===== src/rtl/mp_alu_seq_pkg.sv =====
// Shared types for the core ALU and the multi-precision sequencer.
//   opcode_t      : ALU operation select (op_nop is the all-zero idle opcode)
//   ctl_t         : ALU mask. S = sign fill for rotate, NB = invert arg2
//                   (subtract form), C = take carry-in from flags
//   flags_t       : ALU flags C/Z/S/V
//   mpseq_state_t : sequencer FSM state
//   is_sub()      : the one place that decodes the subtract-form mask
package mp_alu_seq_pkg;

    typedef enum logic [2:0] {
        op_nop = 3'd0,
        op_add = 3'd1,
        op_and = 3'd2,
        op_or  = 3'd3,
        op_xor = 3'd4,
        op_rr  = 3'd5
    } opcode_t;

    typedef struct packed {
        logic S;
        logic NB;
        logic C;
    } ctl_t;

    typedef struct packed {
        logic C;
        logic Z;
        logic S;
        logic V;
    } flags_t;

    typedef enum logic [1:0] {
        IDLE = 2'd0,
        RUN  = 2'd1,
        DONE = 2'd2
    } mpseq_state_t;

    // Subtract form: arg2 is inverted and the ALU treats flag C as a borrow.
    function automatic logic is_sub(input ctl_t m);
        return m.NB;
    endfunction

endpackage


===== src/rtl/mp_alu_seq_if.sv =====
// Bus between the control unit / data store / ALU and the sequencer.
//   cmd_*     : command handshake and fields
//   rd_*      : combinational data-store reads, wr_* : store write port
//   alu_*     : ALU drive and result
//   done      : completion pulse, flags_out : flags of the whole result
// Modports: slave = sequencer, master = everything around it.
interface mp_alu_seq_if
    import mp_alu_seq_pkg::*;
#(
    parameter int width      = 4,
    parameter int max_words  = 8,
    parameter int addr_width = 4
) ();
    localparam int len_w = $clog2(max_words);

    logic                  cmd_valid;
    logic                  cmd_ready;
    opcode_t               cmd_op;
    ctl_t                  cmd_bmask;
    flags_t                cmd_f;
    logic [len_w-1:0]      cmd_len;
    logic [addr_width-1:0] cmd_a_addr;
    logic [addr_width-1:0] cmd_b_addr;
    logic [addr_width-1:0] cmd_d_addr;

    logic [addr_width-1:0] rd_a_addr;
    logic [addr_width-1:0] rd_b_addr;
    logic [width-1:0]      rd_a_data;
    logic [width-1:0]      rd_b_data;

    logic                  wr_en;
    logic [addr_width-1:0] wr_addr;
    logic [width-1:0]      wr_data;

    opcode_t               alu_opcode;
    ctl_t                  alu_bmask;
    logic [width-1:0]      alu_arg1;
    logic [width-1:0]      alu_arg2;
    flags_t                alu_f;
    logic [width-1:0]      alu_dout;
    flags_t                alu_fout;

    logic                  done;
    flags_t                flags_out;

    modport slave (
        input  cmd_valid, cmd_op, cmd_bmask, cmd_f, cmd_len,
               cmd_a_addr, cmd_b_addr, cmd_d_addr,
               rd_a_data, rd_b_data, alu_dout, alu_fout,
        output cmd_ready, rd_a_addr, rd_b_addr, wr_en, wr_addr, wr_data,
               alu_opcode, alu_bmask, alu_arg1, alu_arg2, alu_f,
               done, flags_out
    );

    modport master (
        output cmd_valid, cmd_op, cmd_bmask, cmd_f, cmd_len,
               cmd_a_addr, cmd_b_addr, cmd_d_addr,
               rd_a_data, rd_b_data, alu_dout, alu_fout,
        input  cmd_ready, rd_a_addr, rd_b_addr, wr_en, wr_addr, wr_data,
               alu_opcode, alu_bmask, alu_arg1, alu_arg2, alu_f,
               done, flags_out
    );

endinterface


===== src/rtl/mp_alu_seq.sv =====
// Multi-precision sequencer: takes one N-word command, streams the operand
// words through the single-word ALU one per cycle (op_rr MSW-first, all
// others LSW-first), chains the carry between words and writes each result
// word back to the store.
//   clk, rst_n : clock, async active-low reset
//   bus        : mp_alu_seq_if.slave (command, store, ALU, done/flags_out)
module mp_alu_seq
    import mp_alu_seq_pkg::*;
#(
    parameter int width      = 4,
    parameter int max_words  = 8,
    parameter int addr_width = 4
) (
    input  logic        clk,
    input  logic        rst_n,
    mp_alu_seq_if.slave bus
);
    localparam int len_w = $clog2(max_words);

    mpseq_state_t          state;
    opcode_t               op_q;
    ctl_t                  bmask_q;
    logic                  cin_q;
    logic [len_w-1:0]      len_q;
    logic [len_w-1:0]      idx;
    logic [addr_width-1:0] a_base;
    logic [addr_width-1:0] b_base;
    logic [addr_width-1:0] d_base;
    logic                  first_q;
    logic                  c_reg;
    logic                  z_acc;
    logic                  s_msw;
    logic                  v_msw;
    logic                  done_q;
    flags_t                flags_q;

    logic                  run;
    logic                  down;
    logic                  last;
    logic                  msw;
    logic [addr_width-1:0] idx_ext;
    ctl_t                  word_bmask;
    logic [width-1:0]      arg1;
    logic [width-1:0]      arg2;

    assign run     = (state == RUN);
    assign down    = (op_q == op_rr);
    assign last    = down ? (idx == '0) : (idx == len_q);
    // The MSW is the first word for op_rr and the last word otherwise.
    assign msw     = down ? first_q : last;
    assign idx_ext = addr_width'(idx);
    assign arg1    = bus.rd_a_data;
    assign arg2    = bus.rd_b_data;

    // After the first word the carry always comes from the chain, and the
    // rotate sign fill only belongs on the MSW.
    always_comb begin
        word_bmask = bmask_q;
        if (!first_q) begin
            word_bmask.C = 1'b1;
            word_bmask.S = 1'b0;
        end
    end

    assign bus.cmd_ready = (state == IDLE);
    assign bus.rd_a_addr = a_base + idx_ext;
    assign bus.rd_b_addr = b_base + idx_ext;
    assign bus.wr_en     = run;
    assign bus.wr_addr   = d_base + idx_ext;
    assign bus.wr_data   = bus.alu_dout;
    assign bus.done      = done_q;
    assign bus.flags_out = flags_q;

    always_comb begin
        bus.alu_opcode = op_nop;
        bus.alu_bmask  = '0;
        bus.alu_arg1   = '0;
        bus.alu_arg2   = '0;
        bus.alu_f      = '0;
        if (run) begin
            bus.alu_opcode = op_q;
            bus.alu_bmask  = word_bmask;
            bus.alu_arg1   = arg1;
            bus.alu_arg2   = arg2;
            if (first_q)
                bus.alu_f.C = cin_q;
            else
                // The ALU inverts C in subtract form, so pre-invert the
                // chained carry to hand it the right borrow.
                bus.alu_f.C = is_sub(bmask_q) ? ~c_reg : c_reg;
        end
    end

    always_ff @(posedge clk or negedge rst_n) begin
        if (!rst_n) begin
            state   <= IDLE;
            op_q    <= op_nop;
            bmask_q <= '0;
            cin_q   <= 1'b0;
            len_q   <= '0;
            idx     <= '0;
            a_base  <= '0;
            b_base  <= '0;
            d_base  <= '0;
            first_q <= 1'b0;
            c_reg   <= 1'b0;
            z_acc   <= 1'b0;
            s_msw   <= 1'b0;
            v_msw   <= 1'b0;
            done_q  <= 1'b0;
            flags_q <= '0;
        end else begin
            done_q <= 1'b0;
            case (state)
                IDLE: begin
                    if (bus.cmd_valid) begin
                        state   <= RUN;
                        op_q    <= bus.cmd_op;
                        bmask_q <= bus.cmd_bmask;
                        cin_q   <= bus.cmd_f.C;
                        len_q   <= bus.cmd_len;
                        a_base  <= bus.cmd_a_addr;
                        b_base  <= bus.cmd_b_addr;
                        d_base  <= bus.cmd_d_addr;
                        idx     <= (bus.cmd_op == op_rr) ? bus.cmd_len : '0;
                        first_q <= 1'b1;
                        z_acc   <= 1'b1;
                    end
                end
                RUN: begin
                    first_q <= 1'b0;
                    c_reg   <= bus.alu_fout.C;
                    z_acc   <= z_acc & bus.alu_fout.Z;
                    if (msw) begin
                        s_msw <= bus.alu_fout.S;
                        v_msw <= bus.alu_fout.V;
                    end
                    if (last) begin
                        state     <= DONE;
                        done_q    <= 1'b1;
                        flags_q.C <= bus.alu_fout.C;
                        flags_q.Z <= z_acc & bus.alu_fout.Z;
                        flags_q.S <= msw ? bus.alu_fout.S : s_msw;
                        flags_q.V <= msw ? bus.alu_fout.V : v_msw;
                    end else begin
                        idx <= down ? (idx - len_w'(1)) : (idx + len_w'(1));
                    end
                end
                DONE:    state <= IDLE;
                default: state <= IDLE;
            endcase
        end
    end

endmodule


===== src/flat_wrapper.sv =====
// flat-port wrapper written by rule: the top's interface ports become plain ports
module mp_alu_seq_flat import mp_alu_seq_pkg::*;
#(
    parameter int width      = 4,
    parameter int max_words  = 8,
    parameter int addr_width = 4
)
  (clk, rst_n, bus_cmd_valid, bus_cmd_op, bus_cmd_bmask, bus_cmd_f, bus_cmd_len, bus_cmd_a_addr, bus_cmd_b_addr, bus_cmd_d_addr, bus_rd_a_data, bus_rd_b_data, bus_alu_dout, bus_alu_fout, bus_cmd_ready, bus_rd_a_addr, bus_rd_b_addr, bus_wr_en, bus_wr_addr, bus_wr_data, bus_alu_opcode, bus_alu_bmask, bus_alu_arg1, bus_alu_arg2, bus_alu_f, bus_done, bus_flags_out);
  mp_alu_seq_if #(.width(width), .max_words(max_words), .addr_width(addr_width)) bus_i ();
  input  logic clk;
  input  logic rst_n;
  input wire logic [$bits(bus_i.cmd_valid)-1:0] bus_cmd_valid;
  input wire logic [$bits(bus_i.cmd_op)-1:0] bus_cmd_op;
  input wire logic [$bits(bus_i.cmd_bmask)-1:0] bus_cmd_bmask;
  input wire logic [$bits(bus_i.cmd_f)-1:0] bus_cmd_f;
  input wire logic [$bits(bus_i.cmd_len)-1:0] bus_cmd_len;
  input wire logic [$bits(bus_i.cmd_a_addr)-1:0] bus_cmd_a_addr;
  input wire logic [$bits(bus_i.cmd_b_addr)-1:0] bus_cmd_b_addr;
  input wire logic [$bits(bus_i.cmd_d_addr)-1:0] bus_cmd_d_addr;
  input wire logic [$bits(bus_i.rd_a_data)-1:0] bus_rd_a_data;
  input wire logic [$bits(bus_i.rd_b_data)-1:0] bus_rd_b_data;
  input wire logic [$bits(bus_i.alu_dout)-1:0] bus_alu_dout;
  input wire logic [$bits(bus_i.alu_fout)-1:0] bus_alu_fout;
  output wire logic [$bits(bus_i.cmd_ready)-1:0] bus_cmd_ready;
  output wire logic [$bits(bus_i.rd_a_addr)-1:0] bus_rd_a_addr;
  output wire logic [$bits(bus_i.rd_b_addr)-1:0] bus_rd_b_addr;
  output wire logic [$bits(bus_i.wr_en)-1:0] bus_wr_en;
  output wire logic [$bits(bus_i.wr_addr)-1:0] bus_wr_addr;
  output wire logic [$bits(bus_i.wr_data)-1:0] bus_wr_data;
  output wire logic [$bits(bus_i.alu_opcode)-1:0] bus_alu_opcode;
  output wire logic [$bits(bus_i.alu_bmask)-1:0] bus_alu_bmask;
  output wire logic [$bits(bus_i.alu_arg1)-1:0] bus_alu_arg1;
  output wire logic [$bits(bus_i.alu_arg2)-1:0] bus_alu_arg2;
  output wire logic [$bits(bus_i.alu_f)-1:0] bus_alu_f;
  output wire logic [$bits(bus_i.done)-1:0] bus_done;
  output wire logic [$bits(bus_i.flags_out)-1:0] bus_flags_out;
  assign bus_i.cmd_valid = bus_cmd_valid;
  assign bus_i.cmd_op = bus_cmd_op;
  assign bus_i.cmd_bmask = bus_cmd_bmask;
  assign bus_i.cmd_f = bus_cmd_f;
  assign bus_i.cmd_len = bus_cmd_len;
  assign bus_i.cmd_a_addr = bus_cmd_a_addr;
  assign bus_i.cmd_b_addr = bus_cmd_b_addr;
  assign bus_i.cmd_d_addr = bus_cmd_d_addr;
  assign bus_i.rd_a_data = bus_rd_a_data;
  assign bus_i.rd_b_data = bus_rd_b_data;
  assign bus_i.alu_dout = bus_alu_dout;
  assign bus_i.alu_fout = bus_alu_fout;
  assign bus_cmd_ready = bus_i.cmd_ready;
  assign bus_rd_a_addr = bus_i.rd_a_addr;
  assign bus_rd_b_addr = bus_i.rd_b_addr;
  assign bus_wr_en = bus_i.wr_en;
  assign bus_wr_addr = bus_i.wr_addr;
  assign bus_wr_data = bus_i.wr_data;
  assign bus_alu_opcode = bus_i.alu_opcode;
  assign bus_alu_bmask = bus_i.alu_bmask;
  assign bus_alu_arg1 = bus_i.alu_arg1;
  assign bus_alu_arg2 = bus_i.alu_arg2;
  assign bus_alu_f = bus_i.alu_f;
  assign bus_done = bus_i.done;
  assign bus_flags_out = bus_i.flags_out;
  mp_alu_seq #(.width(width), .max_words(max_words), .addr_width(addr_width)) u_core (.clk(clk), .rst_n(rst_n), .bus(bus_i));
endmodule

===== config.mk =====
export PLATFORM = asap7
export DESIGN_NAME = mp_alu_seq_flat
export DESIGN_NICKNAME = d
export VERILOG_FILES = /design/src/rtl/mp_alu_seq_pkg.sv /design/src/rtl/mp_alu_seq_if.sv /design/src/rtl/mp_alu_seq.sv /design/src/flat_wrapper.sv
export SDC_FILE = /design/constraint.sdc
export NUM_CORES = 1
export LEC_CHECK = 0
export BUFFER_PORTS_ARGS = -buffer_cell BUFx2_ASAP7_75t_R
export CAP_MARGIN = 5
export CORE_MARGIN = 1
export CORE_UTILIZATION = 44
export CORNER = TC
export CTS_CLUSTER_SIZE = 12
export DETAILED_ROUTE_END_ITERATION = 16
export HOLD_SLACK_MARGIN = 3.0
export PLACE_DENSITY = 0.78
export SYNTH_ARGS = -nofsm -noshare
export SYNTH_HDL_FRONTEND = slang
export SYNTH_SLANG_ARGS = --single-unit

===== constraint.sdc =====
# times in ps, capacitances in fF
create_clock -name clk -period 400 [get_ports clk]
set_input_delay 0 -clock clk [delete_from_list [all_inputs] [get_ports clk]]
set_output_delay 0 -clock clk [all_outputs]
set_load 0.5 [all_outputs]

### Yosys cells after proc, flatten, opt, wreduce, memory -nomap -nowiden

Cells that the tools add are included.

* register bits: 37
* word-level logic and storage cells: 69
* bits of input ports: 44
* output and inout bits: 41

* reductions and logical operators: 8
* equal/unequal tests: 7
* $add $sub $neg: 5
* mux-type cells: 26
* bitwise gates (word level): 2

Operator list (number)
* 3-bit two-way mux: 6
* 4-bit by 3-bit adder with 4-bit output: 3
* 1-bit two-way mux: 12
* 4-bit two-way mux: 2
* 2-bit AND reduction: 4
* 3-bit == test, second input constant: 2
* 3-bit case mux with 2 select lines: 1
* 2-bit two-way mux: 2
* 2-bit inequality test, second input constant: 2
* 1-bit case mux with 2 select lines: 2
* 2-bit case mux with 2 select lines: 1
* 3-bit by 1-bit adder with 3-bit output, second input constant: 1
* 3-bit == test: 1
* 3-bit logical NOT: 1
* 3-bit AND reduction: 1
* 3-bit by 1-bit subtractor with 3-bit output, second input constant: 1
* 2-bit by 1-bit == test with 1-bit output, second input constant: 1
* 2-bit logical NOT: 1
* 2-bit by 1-bit inequality test with 1-bit output, second input constant: 1
* 2-bit nonzero test: 1
* 1-bit AND: 1
* 1-bit inverter: 1

### Depth between registers and ports, before layout

Gate-level depths: netlist (run 1).

* word-level depth: 4
* gate-level depth with buffers: 8
* mapped depth without buffers: 7

### Worst setup path after synthesis (run 1)

OpenSTA, ideal clock, no wires.

* path type: register -> register
* start: register u_core.op_q[1]
* end: register u_core.idx[2]
* setup time: 23.7 ps
* data required time: 376.3 ps
* slack: 127.1 ps
* clock period less this slack: 272.9 ps
* buffers on the path: 1
* arrival time: 249.2 ps
* stages on the path, launching flop included: 9
* cells stage by stage: DFFASRHQNx1 INVx1 OR3x1 BUFx3 FAx1 XOR2x2 XNOR2x2 AO21x1 AOI21x1

* word-level cells in the longest chain between the ends: 4
* elaborated cells on any way between the ends: 7
* those cells by class: eq/ne: 2; mux: 4; reduce/logical: 1

Ends and longest elaborated chain
* start: declaration: RTL line mp_alu_seq.sv:21 `opcode_t op_q;`
* start signal: assignment: RTL line mp_alu_seq.sv:97 `op_q <= op_nop;`
* start signal: assignment: RTL line mp_alu_seq.sv:118 `op_q <= bus.cmd_op;`
* 3-bit == test *: RTL line mp_alu_seq.sv:47 `assign down = (op_q == op_rr);`
* 3-bit two-way mux or 1-bit two-way mux (tied branches): RTL line mp_alu_seq.sv:146, mp_alu_seq.sv:48
* 3-bit two-way mux or 2-bit inequality test (tied branches)
* 3-bit case mux with 2 select lines or 3-bit AND reduction (tied branches)
* end signal: assignment: RTL line mp_alu_seq.sv:125 `idx <= (bus.cmd_op == op_rr) ? bus.cmd_len : '0;`
* end signal: assignment: RTL line mp_alu_seq.sv:146 `idx <= down ? (idx - len_w'(1)) : (idx + len_w'(1));`
* end: declaration: RTL line mp_alu_seq.sv:25 `logic [len_w-1:0] idx;`

Every way passes the cells marked *; elsewhere a longest branch is shown, timed or not. The select of a mux whose other input is x is not followed.
A chain may end at the register's enable or synchronous reset.

### Final worst setup path (run 1)

* start: register u_core.state[1]
* end: output port bus_alu_f[3]

* word-level cells in the longest chain between the ends: 2

Ends and longest elaborated chain
* start: declaration: RTL line mp_alu_seq.sv:20 `mpseq_state_t state;`
* start signal: assignment: RTL line mp_alu_seq.sv:96 `state <= IDLE;`
* start signal: assignment: RTL line mp_alu_seq.sv:117 `state <= RUN;`
* start signal: assignment: RTL line mp_alu_seq.sv:139 `state <= DONE;`
* 2-bit by 1-bit == test with 1-bit output: RTL line mp_alu_seq.sv:46 `assign run = (state == RUN);`
* 1-bit two-way mux: RTL line mp_alu_seq.sv:80 `if (run) begin`
* end: declaration: RTL line flat_wrapper.sv:34 `output wire logic [$bits(bus_i.alu_f)-1:0] bus_alu_f;`

No other way between the ends.

==> results.json, run 1 <==
{
  "status": "finished, final reports clean",
  "rsz0062_at_grt": "no",
  "grt_pass1_wl_mm": 1.17,
  "setup_viol": 0,
  "finalNonFillerCells": 458,
  "drtIter0Drc": 63,
  "syn_inst": 223,
  "via_per_inst": 5.74,
  "core_sq_um": 71.0,
  "num_antenna_cells": 0,
  "max_freq_mhz": 2880,
  "p_per_area_nw_per_um2": 17300,
  "drc": 0,
  "slew_violations": 0,
  "start_util_pct": 44.9,
  "synth-async-reset-ratio_pct": 100,
  "path_max_fanout": 17,
  "nFillCells": 400,
  "first_global_vias": 2567,
  "yosysTopAreaCellShare_pct": 44.0,
  "grt_max_degree": 38,
  "ios": 85,
  "m3WireLength_microns": 347,
  "rr_worst_depth": 5,
  "arrival_ps": 347,
  "hold_violations": 0,
  "clockRootBuffer": "BUFx2",
  "htreeDepth": 2,
  "die_y_microns": 10.5,
  "r2r_setup_slack_ps": 66,
  "crit_path_start_kind": "register",
  "synth_top_area_cell": "DFFASRHQNx1",
  "netlist_top_cells_area": "DFFASRHQNx1, AO21x1, NOR2x1",
  "clkLatencyLatePin_ps": 52,
  "cp-end-kind": "output pin",
  "fin_crit_ps": 347,
  "die_w_microns": 10.5,
  "whs_ps": 3.03,
  "drv_cap": 0,
  "slew_headroom_pct": 48.6,
  "fin_nets": 446,
  "r2r_end": "u_core.d_base[2]",
  "rows": 31,
  "synth_seq_cells": 37,
  "dr_wl_m4_microns": 84,
  "place.gp.congestion": 0.543,
  "cts_num_sinks": 37,
  "ctsResizeCount": 0,
  "fin_crit_sh_pct": 86.8,
  "synthFlopType": "DFFASRHQNx1",
  "leakagePower_nw": 30.4,
  "synthDistinctLibCells": 34,
  "dr.pass1.iters": 3,
  "cts_tree": "built",
  "via_count": 2628,
  "hold_path_class": "input pin to asynchronous set/reset pin",
  "yosysSeqAreaShare_pct": 44.0,
  "wl_microns": 695,
  "irDropWorstVdd_uv": 4560,
  "worst_ep_required_time_ps": 400,
  "overflow": 0,
  "fin_tns_setup_ps": 0,
  "synth_area_sq_um": 31.9,
  "ctsHoldBuffers": 74,
  "antenna_left": 0,
  "crit_type": "register to output pin",
  "skew_ps": 4.56,
  "worst_pin_slew_ps": 164,
  "wl_per_cell_microns": 1.52,
  "buffer_ports.inserted": 70,
  "cts_made_buffers": 5,
  "r2r-start": "u_core.state[1]",
  "dieArea_sq_um": 110,
  "dp.cells": 376,
  "drt-m2-wl_microns": 233,
  "syn_avg_cell_area_sq_um": 0.143,
  "register_area_sq_um": 14.0,
  "post-cts-setup-buffer-count": 0,
  "layout-drive-gt1-share_pct": 49.7,
  "grtUsageTotal_pct": 8.13,
  "multi_input_area_sq_um": 15.0,
  "synth_warnings": 1,
  "clock_path_buffers": 2,
  "clkSlewWorstSetupHoldPaths_ps": 34,
  "dp_hpwl_microns": 495,
  "area_growth_pct": 42.3
}
==> area by class of cell <==
class | instances | area share [%]
multi-input combinational | 138 | 33.1
sequential | 37 | 30.9
timing repair buffer | 146 | 23.5
tap | 62 | 3.99
tie | 40 | 3.86
inverter | 27 | 2.77
clock buffer | 8 | 1.86
==> metal layers <==
metal | vias to the layer above | track usage (%) | part of all wire (%)
M1 | 1013 | - | -
M2 | 1393 | 16.9 | 34
M3 | 183 | 16.7 | 50
M4 | 39 | 3.49 | 12
M5 | 0 | 2.64 | 4.2
M6 | 0 | 0 | 0
M7 | - | 0 | 0
==> cells in the mapped netlist (2+ instances only) <==
library cell / n
NAND3x1: 2
OA33x2: 2
NOR2x1: 21
NAND2x2: 2
AO21x1: 29
AOI21x1: 4
BUFx2: 14
INVx1: 24
OA211x2: 7
OR5x1: 2
BUFx3: 4
NAND2x1: 6
XOR2x2: 4
AND2x2: 9
DFFASRHQNx1: 37
INVx2: 2
AND3x1: 16
OR3x1: 2
OA21x2: 3
AND4x1: 2
FAx1: 7
XNOR2x2: 8
OR2x2: 2
OAI21x1: 4
==> logic make-up after synthesis <==
group	count (synthesis)	synth area share, %
AO/OA/AOI/OAI	52	16.8
XOR/XNOR	12	6.04
AND/OR/NAND/NOR	67	19.7
other	2	0.274
adder cells (fa/ha/maj)	7	4.48
buffers and inverters	46	8.69
flip-flops	37	44.0
==> power by group <==
part	internal (mW)	switching, mW	total [mW]	leakage (nW)
logic	0.273	0.199	0.472	23.0
clock network	0.0360	0.0356	0.0716	1.02
registers	0.180	0.0592	0.239	6.31
total	0.489	0.293	0.782	30.4
==> through the flow <==
| stage | area [sq um] | worst slack (ps) | util [%] | power, mW |
|---|---|---|---|---|
| 6_report | 45.3 | 53.0 | 63.9 | 0.782 |
| 5_1_grt | 45.3 | 42.4 | 63.9 | 0.818 |
| 4_1_cts | 45.3 | 54.6 | 63.9 | 0.784 |
| 3_5_place_dp | 39.1 | 90.3 | 55.1 | 0.677 |
| 3_3_place_gp | 39.1 | 94.8 | 55.1 | 0.671 |
| 2_1_floorplan | 33.5 | 127 | - | 0.563 |
==> layout by cell type (no fill, tap or decap) <==
master	Yosys	routed
BUFx2	14	150
AND5x1	1	1
AO21x2	1	1
DFFASRHQNx1	37	37
XOR2x2	4	4
AND3x1	16	16
OA211x2	7	7
FAx1	7	7
AND3x2	1	1
NAND2x1	6	6
OR2x2	2	2
XNOR2x2	8	8
NOR2x1	21	21
AOI22x1	1	1
OR4x1	1	1
INVx1	24	24
TIEHIx1	1	37
NAND3x1	2	2
OAI21x1	4	4
INVx4	1	1
OR5x1	2	2
AND2x2	9	9
BUFx10	0	2
AND4x1	2	2
NAND2x2	2	2
OR3x1	2	2
INVx2	2	2
AO31x2	1	1
AOI21x1	4	4
BUFx3	4	2
TIELOx1	1	3
OA21x2	3	3
OA33x2	2	2
AO21x1	29	29
==> worst max path at each step <==
| stage | from | end | slack [ps] | cells after the start |
|---|---|---|---|---|
| floorplan | u_core.op_q[1] | u_core.idx[2] | 127 | 8 |
| CTS | u_core.state[1] | bus_alu_f[3] | 55 | 4 |
| global route | u_core.state[1] | bus_alu_f[3] | 42 | 4 |
| detailed placement | u_core.state[1] | u_core.b_base[2] | 90 | 4 |
| finish | u_core.state[1] | bus_alu_f[3] | 53 | 4 |
| global placement | u_core.state[1] | u_core.b_base[2] | 95 | 4 |
==> critical path: stages, from the launching register on <==
cell and delay (ps):
DFFASRHQNx1 116, NAND2x2 52, INVx2 48, OA211x2 55, BUFx2 20
Note: power is estimated with default switching activity, not from simulation.
==> run 2, diff against run 1 <==
clock period = 349 ps   (was 400 ps; I/O delays follow)
==> results.json, run 2 (synthesis gave the netlist of run 1 again) <==
{
  "status": "finished, final reports clean",
  "fin_tns_setup_ps": 0,
  "wl_per_cell_microns": 1.57,
  "p_per_area_nw_per_um2": 19900,
  "crit_type": "register to output pin",
  "cp_top_family": "flip-flops",
  "slew_violations": 0,
  "slew_headroom_pct": 49.7,
  "fin_crit_ps": 332,
  "cts_made_buffers": 5,
  "path_max_fanout": 6,
  "worst_pin_slew_ps": 161,
  "hold_violations": 0,
  "grt_max_degree": 38,
  "dr.pass1.iters": 2,
  "place_area_sq_um": 39.4,
  "die_y_microns": 10.5,
  "place.gp.congestion": 0.544,
  "final_common_cell": "BUFx2",
  "dieArea_sq_um": 110,
  "fin_area_sq_um": 45.7,
  "cts_tree": "built",
  "via_per_inst": 5.68,
  "wl_microns": 722,
  "dp_hpwl_microns": 506,
  "via_count": 2617,
  "fin_util_pct": 64.4,
  "final_cell_mix": "BUFx2, DFFASRHQNx1, TIEHIx1, AO21x1, INVx1",
  "max_freq_mhz": 3010,
  "clockRootBuffer": "BUFx2",
  "fin_crit_sh_pct": 95.1,
  "htreeDepth": 2,
  "ios": 85,
  "path_depth": 5,
  "start_util_pct": 44.9,
  "rsz0062_at_grt": "no",
  "slowest_stage": "DFFASRHQNx1",
  "whs_ps": 3.04,
  "irDropWorstVdd_uv": 4510,
  "rows": 31,
  "post-cts-setup-buffer-count": 0,
  "first_global_vias": 2663,
  "setup_ws_ps": 17.3,
  "pre_cts_ws_ps": 70.9,
  "clkSlewWorstSetupHoldPaths_ps": 36,
  "cp_common_cell": "FAx1",
  "num_antenna_cells": 0,
  "antenna_left": 0,
  "dp.cells": 379,
  "hold_path_class": "input pin to asynchronous set/reset pin",
  "clock_path_buffers": 2,
  "die_w_microns": 10.5,
  "ctsResizeCount": 0,
  "cpPeakStageDelay_ps": 93,
  "layout-drive-gt1-share_pct": 50.1,
  "rr_worst_depth": 6,
  "drc": 0,
  "crit_path_start_kind": "register",
  "leakagePower_nw": 30.9,
  "overflow": 0,
  "crit_buf_inv": 2,
  "drv_cap": 0,
  "arrival_ps": 332,
  "path_cells": "INVx1, FAx1, FAx1, XNOR2x2, BUFx2",
  "p_total_mw": 0.910,
  "worst_ep_required_time_ps": 349,
  "buffer_ports.inserted": 70,
  "finalNonFillerCells": 461,
  "clkLatencyLatePin_ps": 53,
  "drtIter0Drc": 23,
  "area_growth_pct": 43.3,
  "setup_viol": 0,
  "grt_pass1_wl_mm": 1.17,
  "fin_nets": 449,
  "cts_num_sinks": 37,
  "grtUsageTotal_pct": 8.13,
  "core_sq_um": 71.0,
  "skew_ps": 4.44,
  "cp-end-kind": "output pin"
}
## run 2: cell type report
| type | count | area (sq um) |
|---|---|---|
| fillers | 383 | 25.3 |
| multi-input cells | 138 | 15.0 |
| flip-flops and latches | 37 | 14.0 |
| repair buffers | 149 | 10.9 |
| well taps | 62 | 1.81 |
| tie cells | 40 | 1.75 |
| inverters | 27 | 1.25 |
| clock buffers | 8 | 0.919 |
## run 2: report_power, final
part	total (mW)	leakage [nW]	switching [mW]	internal [mW]
logic	0.561	23.4	0.244	0.317
registers	0.261	6.31	0.0547	0.206
clock network	0.0880	1.13	0.0424	0.0457
## run 2: repair_timing
item                                   CTS  global route
hold buffers                            74             0
setup endpoints to repair                0             0
endpoints found under the hold margin   73             0
## run 2: worst paths after layout
| path | slack [ps] | start | end |
|---|---|---|---|
| worst min register to register | 65 | u_core.z_acc | u_core.z_acc |
| worst min-delay path | 3 | rst_n | u_core.bus.flags_out[1] |
| min in group clk | 8 | bus_cmd_valid | u_core.z_acc |
| worst max register to register | 65 | u_core.state[0] | u_core.bus.flags_out[0] |
| worst max-delay path | 17 | u_core.idx[1] | bus_rd_b_addr[3] |
| max in group asynchronous | 311 | rst_n | u_core.b_base[3] |
## run 2: worst reg2reg max path: stages (launching register included)
cell,delay (ps)
DFFASRHQNx1,73
INVx2,40
NAND2x2,29
INVx2,50
NAND2x1,17
OA33x2,37
OA211x2,36
## run 2: layer usage
layer / track usage, % / vias to the layer above / wire length (microns)
M3: 16.7 / 178 / 357
M4: 3.64 / 38 / 90
M6: 0 / 0 / 0
M5: 2.64 / 0 / 31
M2: 16.7 / 1382 / 242
M1: - / 1019 / -
M7: 0 / - / 0
